[config.mk]
export PLATFORM = ihp-sg13g2
export DESIGN_NAME = gfp8_tile_dispatcher
export DESIGN_NICKNAME = d
export VERILOG_FILES = /design/src/rtl/gfp8_pkg.sv /design/src/rtl/gfp8_cmd_fifo.sv /design/src/rtl/gfp8_tile_dispatcher.sv
export SDC_FILE = /design/constraint.sdc
export NUM_CORES = 1
export LEC_CHECK = 0
export BUFFER_PORTS_ARGS = -buffer_cell sg13g2_buf_1
export CORE_MARGIN = 22
export CORE_UTILIZATION = 25
export DETAILED_ROUTE_END_ITERATION = 16
export REMOVE_ABC_BUFFERS = 1
export SLEW_MARGIN = 5
export SYNTH_ARGS = -nofsm -noshare
export SYNTH_HDL_FRONTEND = slang
export SYNTH_SLANG_ARGS = --single-unit
[constraint.sdc]
create_clock -name i_clk -period 1.5 [get_ports i_clk]
set_input_delay 0.15 -clock i_clk [delete_from_list [all_inputs] [get_ports i_clk]]
set_output_delay 0.15 -clock i_clk [all_outputs]
set_load 0.1 [all_outputs]
[src/rtl/gfp8_pkg.sv]
// Shared types for the GFP8 tile dispatcher: the TILE command record,
// the per-engine state encoding and a command validity helper.
package gfp8_pkg;

  localparam int DIM_W  = 8;
  localparam int BASE_W = 9;
  localparam int ID_W   = 4;

  typedef struct packed {
    logic [DIM_W-1:0]  dim_b;
    logic [DIM_W-1:0]  dim_c;
    logic [DIM_W-1:0]  dim_v;
    logic [BASE_W-1:0] left_base;
    logic [BASE_W-1:0] right_base;
    logic [ID_W-1:0]   id;
  } cmd_t;

  localparam int CMD_W = $bits(cmd_t);

  typedef enum logic [1:0] {
    ENG_IDLE  = 2'd0,
    ENG_START = 2'd1,
    ENG_RUN   = 2'd2
  } eng_state_t;

  // A tile with any empty dimension has no work and must not reach an engine.
  function automatic logic cmd_dims_ok(input cmd_t cmd);
    return (cmd.dim_b != '0) && (cmd.dim_c != '0) && (cmd.dim_v != '0);
  endfunction

endpackage

[src/rtl/gfp8_cmd_fifo.sv]
// Synchronous first-word-fall-through command FIFO. The head entry is
// visible on pop_data whenever the FIFO is non-empty; a write is never
// bypassed to the output in the same cycle.
module gfp8_cmd_fifo #(
  parameter int DEPTH = 4,
  parameter int WIDTH = 8
) (
  input  logic             clk,
  input  logic             reset,
  input  logic             push,
  input  logic [WIDTH-1:0] push_data,
  input  logic             pop,
  output logic [WIDTH-1:0] pop_data,
  output logic             full,
  output logic             empty
);

  localparam int AW = (DEPTH > 1) ? $clog2(DEPTH) : 1;

  logic [WIDTH-1:0] mem [DEPTH];
  logic [AW-1:0]    wr_ptr;
  logic [AW-1:0]    rd_ptr;
  logic [AW:0]      count;
  logic             do_push;
  logic             do_pop;

  assign do_push  = push && !full;
  assign do_pop   = pop && !empty;
  assign full     = (count == (AW+1)'(DEPTH));
  assign empty    = (count == '0);
  assign pop_data = mem[rd_ptr];

  // Storage array; contents need no reset because count gates visibility.
  always_ff @(posedge clk) begin
    if (do_push) mem[wr_ptr] <= push_data;
  end

  // Read/write pointers and occupancy; power-of-two depth lets pointers wrap freely.
  always_ff @(posedge clk) begin
    if (reset) begin
      wr_ptr <= '0;
      rd_ptr <= '0;
      count  <= '0;
    end else begin
      if (do_push) wr_ptr <= wr_ptr + 1'b1;
      if (do_pop)  rd_ptr <= rd_ptr + 1'b1;
      case ({do_push, do_pop})
        2'b10:   count <= count + 1'b1;
        2'b01:   count <= count - 1'b1;
        default: count <= count;
      endcase
    end
  end

endmodule

[src/rtl/gfp8_tile_dispatcher.sv]
// Accepts TILE commands into a FIFO and hands them to NUM_ENG downstream
// BCV engines in round-robin order. Each engine runs a small
// IDLE -> START -> RUN handshake and reports completion with the command tag;
// commands with an empty dimension are rejected with an error pulse instead.
module gfp8_tile_dispatcher
  import gfp8_pkg::*;
#(
  parameter int NUM_ENG    = 2,
  parameter int FIFO_DEPTH = 4
) (
  input  logic                i_clk,
  input  logic                i_reset,
  input  logic                i_cmd_valid,
  output logic                o_cmd_ready,
  input  logic [DIM_W-1:0]    i_cmd_dim_b,
  input  logic [DIM_W-1:0]    i_cmd_dim_c,
  input  logic [DIM_W-1:0]    i_cmd_dim_v,
  input  logic [BASE_W-1:0]   i_cmd_left_base,
  input  logic [BASE_W-1:0]   i_cmd_right_base,
  input  logic [ID_W-1:0]     i_cmd_id,
  output logic [NUM_ENG-1:0]  o_eng_start,
  output logic [DIM_W-1:0]    o_eng_dim_b      [NUM_ENG],
  output logic [DIM_W-1:0]    o_eng_dim_c      [NUM_ENG],
  output logic [DIM_W-1:0]    o_eng_dim_v      [NUM_ENG],
  output logic [BASE_W-1:0]   o_eng_left_base  [NUM_ENG],
  output logic [BASE_W-1:0]   o_eng_right_base [NUM_ENG],
  input  logic [NUM_ENG-1:0]  i_eng_done,
  output logic [NUM_ENG-1:0]  o_done_valid,
  output logic [ID_W-1:0]     o_done_id        [NUM_ENG],
  output logic                o_err_valid,
  output logic [ID_W-1:0]     o_err_id,
  output logic                o_busy
);

  localparam int PTR_W = (NUM_ENG > 1) ? $clog2(NUM_ENG) : 1;

  cmd_t             push_cmd;
  cmd_t             head_cmd;
  logic [CMD_W-1:0] head_bits;
  logic             fifo_full;
  logic             fifo_empty;
  logic             push;
  logic             pop;
  logic             dispatch;
  logic             reject;

  logic             grant_found;
  logic [PTR_W-1:0] grant_idx;
  logic [PTR_W-1:0] cand;
  logic [PTR_W-1:0] rr_ptr;
  logic             any_active;

  eng_state_t       eng_state_q [NUM_ENG];
  eng_state_t       eng_state_d [NUM_ENG];
  cmd_t             eng_cmd_q   [NUM_ENG];
  logic [NUM_ENG-1:0] done_valid_q;
  logic             err_valid_q;
  logic [ID_W-1:0]  err_id_q;

  // Next engine index in the ring, wrapping after the last engine.
  function automatic logic [PTR_W-1:0] wrap_inc(input logic [PTR_W-1:0] p);
    return (p == PTR_W'(NUM_ENG - 1)) ? '0 : p + 1'b1;
  endfunction

  assign push_cmd = '{dim_b:      i_cmd_dim_b,
                      dim_c:      i_cmd_dim_c,
                      dim_v:      i_cmd_dim_v,
                      left_base:  i_cmd_left_base,
                      right_base: i_cmd_right_base,
                      id:         i_cmd_id};

  // Ready is held low through reset so nothing is accepted while state clears.
  assign o_cmd_ready = !fifo_full && !i_reset;
  assign push        = i_cmd_valid && o_cmd_ready;
  assign head_cmd    = cmd_t'(head_bits);

  gfp8_cmd_fifo #(
    .DEPTH (FIFO_DEPTH),
    .WIDTH (CMD_W)
  ) u_cmd_fifo (
    .clk       (i_clk),
    .reset     (i_reset),
    .push      (push),
    .push_data (push_cmd),
    .pop       (pop),
    .pop_data  (head_bits),
    .full      (fifo_full),
    .empty     (fifo_empty)
  );

  // Round-robin search for the first idle engine starting at rr_ptr.
  always_comb begin
    grant_found = 1'b0;
    grant_idx   = '0;
    cand        = rr_ptr;
    for (int i = 0; i < NUM_ENG; i++) begin
      if (!grant_found && eng_state_q[cand] == ENG_IDLE) begin
        grant_found = 1'b1;
        grant_idx   = cand;
      end
      cand = wrap_inc(cand);
    end
  end

  // A head command leaves the FIFO only when some engine could take it, even if it is then rejected.
  assign pop      = !fifo_empty && grant_found;
  assign dispatch = pop && cmd_dims_ok(head_cmd);
  assign reject   = pop && !cmd_dims_ok(head_cmd);

  // Per-engine next-state logic and start decode.
  always_comb begin
    o_eng_start = '0;
    any_active  = 1'b0;
    for (int e = 0; e < NUM_ENG; e++) begin
      eng_state_d[e] = eng_state_q[e];
      case (eng_state_q[e])
        ENG_IDLE:  if (dispatch && grant_idx == PTR_W'(e)) eng_state_d[e] = ENG_START;
        ENG_START: eng_state_d[e] = ENG_RUN;
        ENG_RUN:   if (i_eng_done[e]) eng_state_d[e] = ENG_IDLE;
        default:   eng_state_d[e] = ENG_IDLE;
      endcase
      o_eng_start[e] = (eng_state_q[e] == ENG_START);
      if (eng_state_q[e] != ENG_IDLE) any_active = 1'b1;
    end
  end

  // Engine state registers.
  always_ff @(posedge i_clk) begin
    for (int e = 0; e < NUM_ENG; e++) begin
      if (i_reset) eng_state_q[e] <= ENG_IDLE;
      else         eng_state_q[e] <= eng_state_d[e];
    end
  end

  // Latch the command into the granted engine and flag completions from RUN only.
  always_ff @(posedge i_clk) begin
    for (int e = 0; e < NUM_ENG; e++) begin
      if (i_reset) begin
        eng_cmd_q[e]    <= '0;
        done_valid_q[e] <= 1'b0;
      end else begin
        if (dispatch && grant_idx == PTR_W'(e)) eng_cmd_q[e] <= head_cmd;
        done_valid_q[e] <= (eng_state_q[e] == ENG_RUN) && i_eng_done[e];
      end
    end
  end

  // Rotate the grant pointer on real dispatches only and report rejected tags.
  always_ff @(posedge i_clk) begin
    if (i_reset) begin
      rr_ptr      <= '0;
      err_valid_q <= 1'b0;
      err_id_q    <= '0;
    end else begin
      if (dispatch) rr_ptr <= wrap_inc(grant_idx);
      err_valid_q <= reject;
      if (reject) err_id_q <= head_cmd.id;
    end
  end

  // Drive per-engine field and completion-tag outputs straight from the latched command.
  always_comb begin
    for (int e = 0; e < NUM_ENG; e++) begin
      o_eng_dim_b[e]      = eng_cmd_q[e].dim_b;
      o_eng_dim_c[e]      = eng_cmd_q[e].dim_c;
      o_eng_dim_v[e]      = eng_cmd_q[e].dim_v;
      o_eng_left_base[e]  = eng_cmd_q[e].left_base;
      o_eng_right_base[e] = eng_cmd_q[e].right_base;
      o_done_id[e]        = eng_cmd_q[e].id;
    end
  end

  assign o_done_valid = done_valid_q;
  assign o_err_valid  = err_valid_q;
  assign o_err_id     = err_id_q;
  assign o_busy       = !fifo_empty || any_active;

endmodule

-- Yosys cells after proc, flatten, opt, wreduce, memory -nomap -nowiden
Memories as Yosys holds them, arrays and structs flattened. A register that Yosys moved wholly into a read port is not among the register bits.
Index checks and enable logic that the tools add are counted.
- input bits: 51
- word-level logic and storage cells: 93
- bits in writable memories: 280
- register bits: 15
- memories: 3
- output and inout bits: 103
- memory list (memory ; words ; bits a word ; read ports ; clocked after Yosys merged registers in ; write ports ; line ; RTL):
    u_cmd_fifo.mem ; 4 ; 46 ; 1 ; 1 ; 1 ; gfp8_cmd_fifo.sv:20 ; logic [WIDTH-1:0] mem [DEPTH];
    eng_cmd_q ; 2 ; 46 ; 2 ; 0 ; 2 ; gfp8_tile_dispatcher.sv:55 ; cmd_t eng_cmd_q [NUM_ENG];
    eng_state_q ; 2 ; 2 ; 4 ; 1 ; 2 ; gfp8_tile_dispatcher.sv:53 ; eng_state_t eng_state_q [NUM_ENG];
- add/sub/neg operators: 6
- multiplexer cells: 34
- bitwise gates (word level): 5
- reductions and logical operators: 31
- equal/unequal tests: 7
- operators with widths (kind ; number):
    two-way mux 46 bit ; 2
    nonzero test 8 bit ; 3
    two-way mux 1 bit ; 21
    two-way mux 2 bit ; 8
    logical AND 1 bit ; 14
    one-hot mux 2 bit (3 select lines) ; 2
    logical NOT 2 bit ; 4
    == test 2 x 1 -> 1 bit, second input constant ; 3
    == test 2 bit, second input constant ; 3
    one-hot mux 3 bit (2 select lines) ; 1
    nonzero test 2 bit ; 3
    logical NOT 1 bit ; 5
    adder 2 x 1 -> 2 bit, second input constant ; 2
    bitwise OR 1 bit ; 4
    adder 3 x 1 -> 3 bit, second input constant ; 1
    == test 3 bit, second input constant ; 1
    logical NOT 3 bit ; 1
    subtractor 3 x 1 -> 3 bit, second input constant ; 1
    adder 1 bit, second input constant ; 2
    logical OR 1 bit ; 1
    inverter 1 bit ; 1

-- Longest topological paths before layout
Gate-level depths: netlist of run 1.
An unclocked memory read counts as a cell.
- word-level depth: 13
- mapped depth: 11
- mapped depth without buffers: 6

-- Modules after synthesis
Synthesis of run 1 repeated with hierarchy kept, for this count alone.
- cells, all modules: 929
- area total of the unflattened synthesis: 24978.8 um^2
- by module, submodules not included (module ; seq. area each (um^2) ; cells an instance ; area an instance (um^2) ; times used):
    gfp8_cmd_fifo ; 9454.8 ; 505 ; 15870.6 ; 1
    gfp8_tile_dispatcher ; 5143.8 ; 424 ; 9108.3 ; 1

-- Worst setup path before layout of run 1
Ideal clock, no wire load.
- path type: register -> register
- from: register u_cmd_fifo.count[0]
- to: memory u_cmd_fifo.mem[1][16] (netlist bit)
- path slack: -0.046 ns
- path buffers: 4
- required time: 1.382 ns
- library setup time: 0.118 ns
- arrival time: 1.428 ns
- stages on the path, launching flop included: 10
- period minus slack after synthesis: 1.546 ns
- cell sequence: dfrbpq_1 -> buf_2 -> nor2_1 -> a21oi_2 -> nand3_1 -> or2_1 -> buf_1 -> buf_4 -> buf_2 -> mux2_1
- word-level cells in the longest chain between the ends: 7
- RTL lines (what ; line ; RTL):
    from (decl) ; gfp8_cmd_fifo.sv:23 ; logic [AW:0] count;
    from (signal assigned) ; gfp8_cmd_fifo.sv:48 ; 2'b10: count <= count + 1'b1;
    from (signal assigned) ; gfp8_cmd_fifo.sv:49 ; 2'b01: count <= count - 1'b1;
    from (signal assigned) ; gfp8_cmd_fifo.sv:50 ; default: count <= count;
    == test 3 bit ; gfp8_cmd_fifo.sv:29 ; assign full = (count == (AW+1)'(DEPTH));
    logical NOT 1 bit ; gfp8_tile_dispatcher.sv:73 ; assign o_cmd_ready = !fifo_full && !i_reset;
    logical AND 1 bit ; gfp8_tile_dispatcher.sv:73 ;
    named net o_cmd_ready ; gfp8_tile_dispatcher.sv:14 ; output logic o_cmd_ready,
    logical AND 1 bit ; gfp8_tile_dispatcher.sv:74 ; assign push = i_cmd_valid && o_cmd_ready;
    logical AND 1 bit ; gfp8_cmd_fifo.sv:27 ; assign do_push = push && !full;
    two-way mux 1 bit ; gfp8_cmd_fifo.sv:35 ; if (do_push) mem[wr_ptr] <= push_data;
    two-way mux 1 bit (not written as such) ; gfp8_cmd_fifo.sv:35 ;
    to (decl) ; gfp8_cmd_fifo.sv:20 ;
The timed path passes the listed nets, and every way through them passes these cells.

==> run metrics, run 1 <==
GRT overflow 0; failing checks setup timing; arrival time at the worst endpoint 1830 ps; routed wl Metal4 256 um; top-count cell post-synth dfrbpq_1; Ys Warns 1; number of global-route vias before repair 9,639; endpoints failing hold 0; setup slack, reg-to-reg -190 ps; number of max-fanout violations in the final report 0; worst path required time 1640 ps; WL Metal3 27,190 um; sequential area share after synthesis 58.25%; RSZ-0062 raised after global routing true; Core Area 99,240 um^2; final setup violation count 100; Die W 360.6 um; WL final 48,720 um; Inserted Diodes 0; top cells by area, synth dfrbpq_1 58%, mux2_1 13%, mux4_1 7.0%; post-synth cell types 32; ys flop type dfrbpq_1; largest net degree at the start of global routing 9; Initial Utilization 25.25%; die height 360.6 um; initial drt markers 288; crit share post-route 112.8%; clock sinks 298; routability cong. 0.5507; area share of the largest cell type after synthesis 58.25%; clock latency on the worst-skew pair 270 ps; PnR worst setup slack -192.4 ps; Tap Count 0; Fin Hold WS 112.3 ps; NumNets Final 1,638; crit path kind register to register; WL/cell 30.68 um; CTS Buffer Depth 3; final slew viol count 0; Hold Crit Start i_cmd_left_base[4]; PortBufs 153; dpl ws -328.2 ps; post-synthesis instance area 25,060 um^2; row count 83; area of the multi-input gates 9215 um^2; Min-Delay Path Class input port to register; flops & latches, synth 298; crit path time final 1692 ps; Slew @ Worst Pin 456.5 ps; initial antenna violation count 3; top post-synthesis cells by count 298 x dfrbpq_1, 185 x mux2_1, 94 x nand2_1, 84 x nand2_2, 83 x a21oi_2; Pwr Density 1147 nW/um^2; H-tree Lvls 3; Seq. cell area 14,600 um^2; filler cell count in the final layout 6,175; Post-DP HPWL 37,780 um; CP Capture Type register; Top Ports 154; Overall Global Routing Usage 4.852%; share of cells above drive strength 1 23.36%; Clock transition at path regs 30 ps; Antenna Nets Post-Route 0; worst vdd ir 30.86 mV; Layout area overhead 28.10%; status finished, violations left; routed vias/inst 5.365; Post-route DRC 0; TritonCTS Buffers 47; Yosys top cell by area dfrbpq_1; TritonCTS clock tree done; first-pass GRT wire length 72,410 um; Static Leak 4445 nW; normalized max-slew margin 81.79%; CP Launch Type register; Worst Path Max Fanout 8; wire length on Metal2 21,230 um; Die Area 130,000 um^2; TritonRoute pass-1 iters 4; mean post-synth cell area 25.76 um^2; cell count after synthesis 973; Max Cap Violations 0; clock root cell buf_16; FMAX 590.9 MHz; detailed-route via count 8,519; top sig layer Metal5; Clock Skews 5.619 ps
[state kept, by name, summed over array words and instances, names as in the netlist, named ones only]
| register | count |
|---|---|
| eng_cmd_q | 92 |
| u_cmd_fifo.rd_ptr | 2 |
| u_cmd_fifo.count | 3 |
| u_cmd_fifo.mem | 184 |
| u_cmd_fifo.wr_ptr | 2 |
| o_err_valid | 1 |
| rr_ptr | 1 |
| o_done_valid | 2 |
| eng_state_q | 4 |
| o_err_id | 4 |
[layout make-up]
| class | instances | share of cell area (%) |
|---|---|---|
| Timing Repair Buffer | 343 | 11.95 |
| Clock buffer | 50 | 7.065 |
| Sequential cell | 298 | 45.49 |
| Inverter | 3 | 0.05087 |
| Tie cell | 298 | 6.737 |
| Multi-Input combinational cell | 596 | 28.71 |
[stage by stage]
| stage | TNS [ps] | area (um^2) | power (mW) | util (%) | std cells |
|---|---|---|---|---|---|
| 2_1_floorplan | -447540 | 25790 | 23.64 | - | 1195 |
| 3_3_place_gp | -20630 | 28760 | 27.68 | 28.98 | 1500 |
| 3_5_place_dp | -24060 | 28770 | 27.90 | 28.99 | 1501 |
| 4_1_cts | -15550 | 31590 | 36.23 | 31.83 | 1570 |
| 5_1_grt | -25910 | 32100 | 38.33 | 32.35 | 1588 |
| 6_report | -14550 | 32100 | 36.84 | 32.35 | 1588 |
[power breakdown]
part	internal, mW	switching (mW)
Combinational	5.95	8.01
Clock	4.85	2.42
Sequential	14.6	1.04
Total	25.4	11.5
[critical path: stages (launching register included)]
cell and delay, ps:
dfrbpq_2 180, buf_8 90, buf_16 90, buf_16 70
mux4_1 230, nor4_2 180, a221oi_1 100, buf_2 120
and3_1 120, buf_8 120, buf_8 90, buf_16 70
nand2_2 30, a21oi_2 50
[layer usage]
metal	global-route usage [%]	vias to the layer above
Metal5	0	-
Metal2	9.309	3822
Metal4	0.003236	6
Metal1	-	4633
Metal3	9.946	58
[cells in the final DEF, fill, tap and decap left out, types with 3 or more instances in the layout]
| master | Yosys | layout |
|---|---|---|
| xnor2_1 | 3 | 3 |
| or2_1 | 4 | 4 |
| a21oi_1 | 12 | 8 |
| buf_4 | 14 | 8 |
| nand2_2 | 84 | 134 |
| a21oi_2 | 83 | 87 |
| nor3_1 | 6 | 6 |
| nor2b_1 | 5 | 5 |
| nor4_1 | 3 | 3 |
| nand3_1 | 6 | 6 |
| buf_16 | 13 | 67 |
| nor4_2 | 6 | 6 |
| inv_1 | 3 | 3 |
| dfrbpq_1 | 298 | 296 |
| mux4_1 | 46 | 46 |
| o21ai_1 | 9 | 9 |
| mux2_1 | 185 | 185 |
| a21o_1 | 4 | 4 |
| buf_1 | 25 | 252 |
| buf_2 | 6 | 29 |
| buf_8 | 17 | 35 |
| tiehi | 1 | 298 |
| nand2_1 | 94 | 44 |
| nand2b_1 | 11 | 11 |
| nor2_1 | 17 | 16 |
| nand3b_1 | 9 | 9 |
[cells by family after synthesis]
group,count (synthesis),synth area share [%]
compound gates,110,5.872
other cells,1,0.02896
buf+inv,78,5.770
simple gates,249,9.318
flops,298,58.25
xor+xnor,5,0.2896
mux,232,20.47
[path summary, 6_finish.rpt]
| path | depth (start not counted) | to |
|---|---|---|
| hold / removal | 2 | u_cmd_fifo.mem[0][17]$_DFFE_PP_ |
| setup reg to reg | 13 | eng_cmd_q[0][4]$_SDFFCE_PN0P_ |
| hold reg to reg | 2 | eng_cmd_q[1][13]$_SDFFCE_PN0P_ |
| setup / recovery | 13 | eng_cmd_q[0][4]$_SDFFCE_PN0P_ |
[timing repair]
action,in CTS,in global routing
endpoints found under the hold margin,2,0
pin swaps,44,31
setup buffers,19,20
endpoints found under the setup margin,102,124
hold buffers,2,0
resized for setup,56,60
No activity file was read; power rests on OpenSTA's default activity.
==> inputs of run 2 (changes only) <==
--- a/config.mk
+++ b/config.mk
@@ -10,6 +10,7 @@
 export CORE_UTILIZATION = 25
 export DETAILED_ROUTE_END_ITERATION = 16
 export REMOVE_ABC_BUFFERS = 1
+export SETUP_SLACK_MARGIN = 0.2
 export SLEW_MARGIN = 5
 export SYNTH_ARGS = -nofsm -noshare
 export SYNTH_HDL_FRONTEND = slang
==> run 2 against run 1 <==
The flow still finishes with violations (setup timing). Register-to-register slack about the same. Clock skew up 0.76 ps. Cell count rose by 0.31%. Global-route usage hardly changed. Wire length is 0.50% higher. Clock power about the same. Worst setup slack worse by 4.8 ps. Sequential cell count unchanged. Largest cell class unchanged.
==> run metrics, run 2 (synthesis results as in run 1) <==
status finished, violations left; failing checks setup timing; H-tree Lvls 3; final slew viol count 0; row count 83; Static Leak 4426 nW; WL final 48,970 um; Initial Utilization 25.25%; WL/cell 30.74 um; number of global-route vias before repair 9,675; Slew @ Worst Pin 456.6 ps; biggest cell delay along the critical path 230 ps; most common cell after layout, fill and taps aside tiehi; die height 360.6 um; crit path time final 1697 ps; clock root cell buf_16; most frequent cells in the layout 298 x tiehi, 295 x dfrbpq_1, 243 x buf_1, 185 x mux2_1, 149 x nand2_2; Clock transition at path regs 30 ps; TritonCTS clock tree done; clock sinks 298; number of max-fanout violations in the final report 0; Core Area 99,240 um^2; CP Launch Type register; crit path kind register to register; Die W 360.6 um; Clock Skews 6.380 ps; Min-Delay Path Class input port to register; DP Cell Count 1,501; CP Capture Type register; NumNets Final 1,643; routed vias/inst 5.348; clock latency on the worst-skew pair 270 ps; Inserted Diodes 0; final setup violation count 101; routability cong. 0.5507; fin cells 1,593; worst vdd ir 31.64 mV; Top delay family on crit path buffers and inverters; largest net degree at the start of global routing 9; Power Total 37.23 mW; FMAX 589.2 MHz; Pwr Density 1143 nW/um^2; Critical path buffers and inverters 7; max reg flops 184; Worst Path Max Fanout 8; crit share post-route 113.2%; PortBufs 153; TritonCTS Buffers 47; worst path required time 1640 ps; PnR worst setup slack -197.3 ps; setup slack, reg-to-reg -200 ps; post-route setup TNS -14,940 ps; Layout area overhead 29.96%; Post-DP HPWL 37,780 um; normalized max-slew margin 81.79%; Post-route DRC 0; first-pass GRT wire length 72,670 um; CTS Buffer Depth 3; Core Util, Final 32.82%; Largest regs u_cmd_fifo.mem (184), eng_cmd_q (92); initial antenna violation count 3; Max Cap Violations 0; Biggest register u_cmd_fifo.mem; Top Ports 154; Overall Global Routing Usage 4.871%; critical-path cell list buf_8 > buf_16 > buf_16 > mux4_1 > nor4_2 > a221oi_1 > buf_2 > and3_1 > buf_8 > buf_8 > buf_16 > nand2_2 > a21oi_2; RSZ-0062 raised after global routing true; TritonRoute pass-1 iters 4; Tap Count 0; Max stage delay cell, worst path mux4_1; initial drt markers 291; Antenna Nets Post-Route 0; detailed-route via count 8,520; arrival time at the worst endpoint 1840 ps; share of cells above drive strength 1 25.61%; GRT overflow 0; Die Area 130,000 um^2; endpoints failing hold 0
[run 2: metal layers]
| metal | track usage (%) | routed length, um | vias to the layer above |
|---|---|---|---|
| Metal5 | 0 | 43 | - |
| Metal2 | 9.358 | 21400 | 3802 |
| Metal1 | - | - | 4646 |
| Metal4 | 0.003236 | 223 | 6 |
| Metal3 | 9.976 | 27300 | 66 |
[run 2: path summary, 6_finish.rpt]
check	from	end	cells after the start
min	i_cmd_left_base[4]	u_cmd_fifo.mem[0][17]$_DFFE_PP_	2
min reg2reg	eng_cmd_q[1][13]$_SDFFCE_PN0P_	eng_cmd_q[1][13]$_SDFFCE_PN0P_	2
max reg2reg	register	eng_cmd_q[0][37]$_SDFFCE_PN0P_	13
max	register	eng_cmd_q[0][37]$_SDFFCE_PN0P_	13
[run 2: power by group]
part | internal (mW) | switching (mW)
registers | 14.6 | 1.05
clock network | 4.85 | 2.41
logic | 6.21 | 8.13
[run 2: through the flow]
stage          hold WS, ps  setup WS (ps)  instance area, um^2
6_report             110.9         -197.3                32570
5_1_grt              70.46         -312.4                32570
4_1_cts              23.43         -197.0                31740
3_5_place_dp         286.6         -328.2                28770
3_3_place_gp         280.3         -309.4                28760
2_1_floorplan        199.9          -2852                25790
[run 2: cell type report]
class | instances | area [um^2]
sequential | 298 | 14600
tie | 298 | 2163
multi-input combinational | 596 | 9304
clock buffer | 50 | 2268
inverter | 3 | 16.33
timing repair buffer | 348 | 4213
fill | 6151 | 66670
[run 2: repair_timing]
action	CTS	global route
setup endpoints to repair	251	235
gates resized for setup	76	98
pin swaps	47	31
hold buffers	2	0
setup buffers	20	20
hold endpoints to repair	2	0
==> inputs of run 3 (changes only) <==
--- a/config.mk
+++ b/config.mk
@@ -7,8 +7,9 @@
 export LEC_CHECK = 0
 export BUFFER_PORTS_ARGS = -buffer_cell sg13g2_buf_1
 export CORE_MARGIN = 22
-export CORE_UTILIZATION = 25
+export CORE_UTILIZATION = 50
 export DETAILED_ROUTE_END_ITERATION = 16
+export PLACE_DENSITY = 0.75
 export REMOVE_ABC_BUFFERS = 1
 export SETUP_SLACK_MARGIN = 0.2
 export SLEW_MARGIN = 5
==> run 3 against run 2 <==
The flow still finishes with violations (setup timing). Sequential cell count unchanged. Non-clock buffer count is 23 lower. Worst setup slack better by 0.59 ps. Maximum frequency is essentially flat. Via count decreased by 1.1%. Power is 4.3% lower. Largest cell class unchanged. Largest power group unchanged.
==> run metrics, run 3 (synthesis results as in run 1) <==
status finished, violations left; failing checks setup timing; Clock transition at path regs 30 ps; Largest regs u_cmd_fifo.mem (184), eng_cmd_q (92); row count 59; initial drt markers 328; most common cell after layout, fill and taps aside tiehi; share of cells above drive strength 1 20.51%; PortBufs 153; max reg flops 184; largest net degree at the start of global routing 9; NumNets Final 1,620; wire length on Metal2 25,120 um; TritonCTS Buffers 47; final slew viol count 0; most frequent cells in the layout 298 x tiehi, 295 x dfrbpq_1, 240 x buf_1, 185 x mux2_1, 91 x nand2_1; Layout area overhead 26.16%; RSZ-0062 raised after global routing true; GRT overflow 0; fin cells 1,570; Core Util, Final 63.38%; routability cong. 0.5322; crit path time final 1697 ps; routed vias/inst 5.366; WL final 45,310 um; TritonCTS clock tree done; Worst Path Max Fanout 6; clock root cell buf_8; Inserted Diodes 0; Die Area 71,760 um^2; dpl ws -304.7 ps; initial antenna violation count 0; Max Cap Violations 0; WL/cell 28.86 um; PnR worst setup slack -196.7 ps; CP Launch Type register; CP Capture Type register; detailed-route via count 8,425; Overall Global Routing Usage 8.261%; worst path required time 1670 ps; filler cell count in the final layout 2,330; post-route setup TNS -16,050 ps; DP Area 28,810 um^2; Pwr Density 1127 nW/um^2; Core Area 49,890 um^2; Post-route DRC 0; CTS Buffer Depth 3; Post-DP HPWL 34,920 um; crit path kind register to register; number of global-route vias before repair 9,432; worst vdd ir 10.66 mV; Clock Skews 7.398 ps; Top Ports 154; arrival time at the worst endpoint 1870 ps; fin area 31,620 um^2; Slew @ Worst Pin 476.5 ps; clock latency on the worst-skew pair 310 ps; H-tree Lvls 3; Tap Count 0; Initial Utilization 50.24%; Min-Delay Path Class input port to register; Biggest register u_cmd_fifo.mem; TritonRoute pass-1 iters 4; Antenna Nets Post-Route 0; DP Cell Count 1,499; crit share post-route 113.1%; WL Metal3 20,020 um; Static Leak 1382 nW; first-pass GRT wire length 69,260 um; normalized max-slew margin 81.00%; FMAX 589.4 MHz; endpoints failing hold 0; clock sinks 298; final setup violation count 99; Die W 267.9 um; routed wl Metal4 160 um; die height 267.9 um; number of max-fanout violations in the final report 0
run 3: cell types whose count changed in the layout (fill, tap and decap cells not counted), sizes merged:
cell  delta
buf     -23
run 3: layer usage:
metal | GRT usage (%) | vias up | part of all wire [%]
Metal5 | 0 | - | 0.035
Metal4 | 0 | 2 | 0.35
Metal3 | 13.29 | 41 | 44
Metal2 | 20.51 | 3771 | 55
Metal1 | - | 4611 | -
run 3: path summary, 6_finish.rpt:
check / from / end / slack, ps / cells past startpoint
hold / removal: i_cmd_left_base[6] / u_cmd_fifo.mem[2][19]$_DFFE_PP_ / 70 / 2
setup / recovery: register / eng_cmd_q[0][2]$_SDFFCE_PN0P_ / -200 / 10
setup reg to reg: register / eng_cmd_q[0][2]$_SDFFCE_PN0P_ / -200 / 10
hold reg to reg: eng_cmd_q[1][4]$_SDFFCE_PN0P_ / eng_cmd_q[1][4]$_SDFFCE_PN0P_ / 290 / 2
run 3: worst max-delay path, stage by stage, from the launching register on:
cell      delay (ps)
dfrbpq_2         200
buf_8             90
buf_8             80
mux4_1           230
nor4_2            70
a221oi_1         160
buf_2            160
nand3_1          200
buf_8            170
buf_1             90
o21ai_1          100
run 3: through the flow:
stage	total power, mW	hold WS (ps)
4_1_cts	35.20	47.84
3_3_place_gp	27.78	282.9
3_5_place_dp	28.01	288.3
2_1_floorplan	23.64	199.9
6_report	35.62	69.64
5_1_grt	36.95	37.84
run 3: what timing repair did:
item / CTS / global route
pin swaps: 6 / 38
endpoints found under the setup margin: 211 / 247
setup buffers: 9 / 10
gates cloned: 0 / 0
gates resized for setup: 27 / 47
hold buffers: 2 / 0
endpoints found under the hold margin: 2 / 0
run 3: final cells by class:
cell class / instances / area, um^2 / share of cell area, %
inverters: 3 / 16.33 / 0.05165
flip-flops and latches: 298 / 14600 / 46.19
tie cells: 298 / 2163 / 6.841
repair buffers: 325 / 3698 / 11.70
multi-input cells: 596 / 9063 / 28.67
clock buffers: 50 / 2072 / 6.554
run 3: report_power, final:
part / total, mW / internal [mW] / switching, mW
registers: 15.6 / 14.6 / 1.05
logic: 13.3 / 5.64 / 7.66
clock network: 6.70 / 4.40 / 2.30
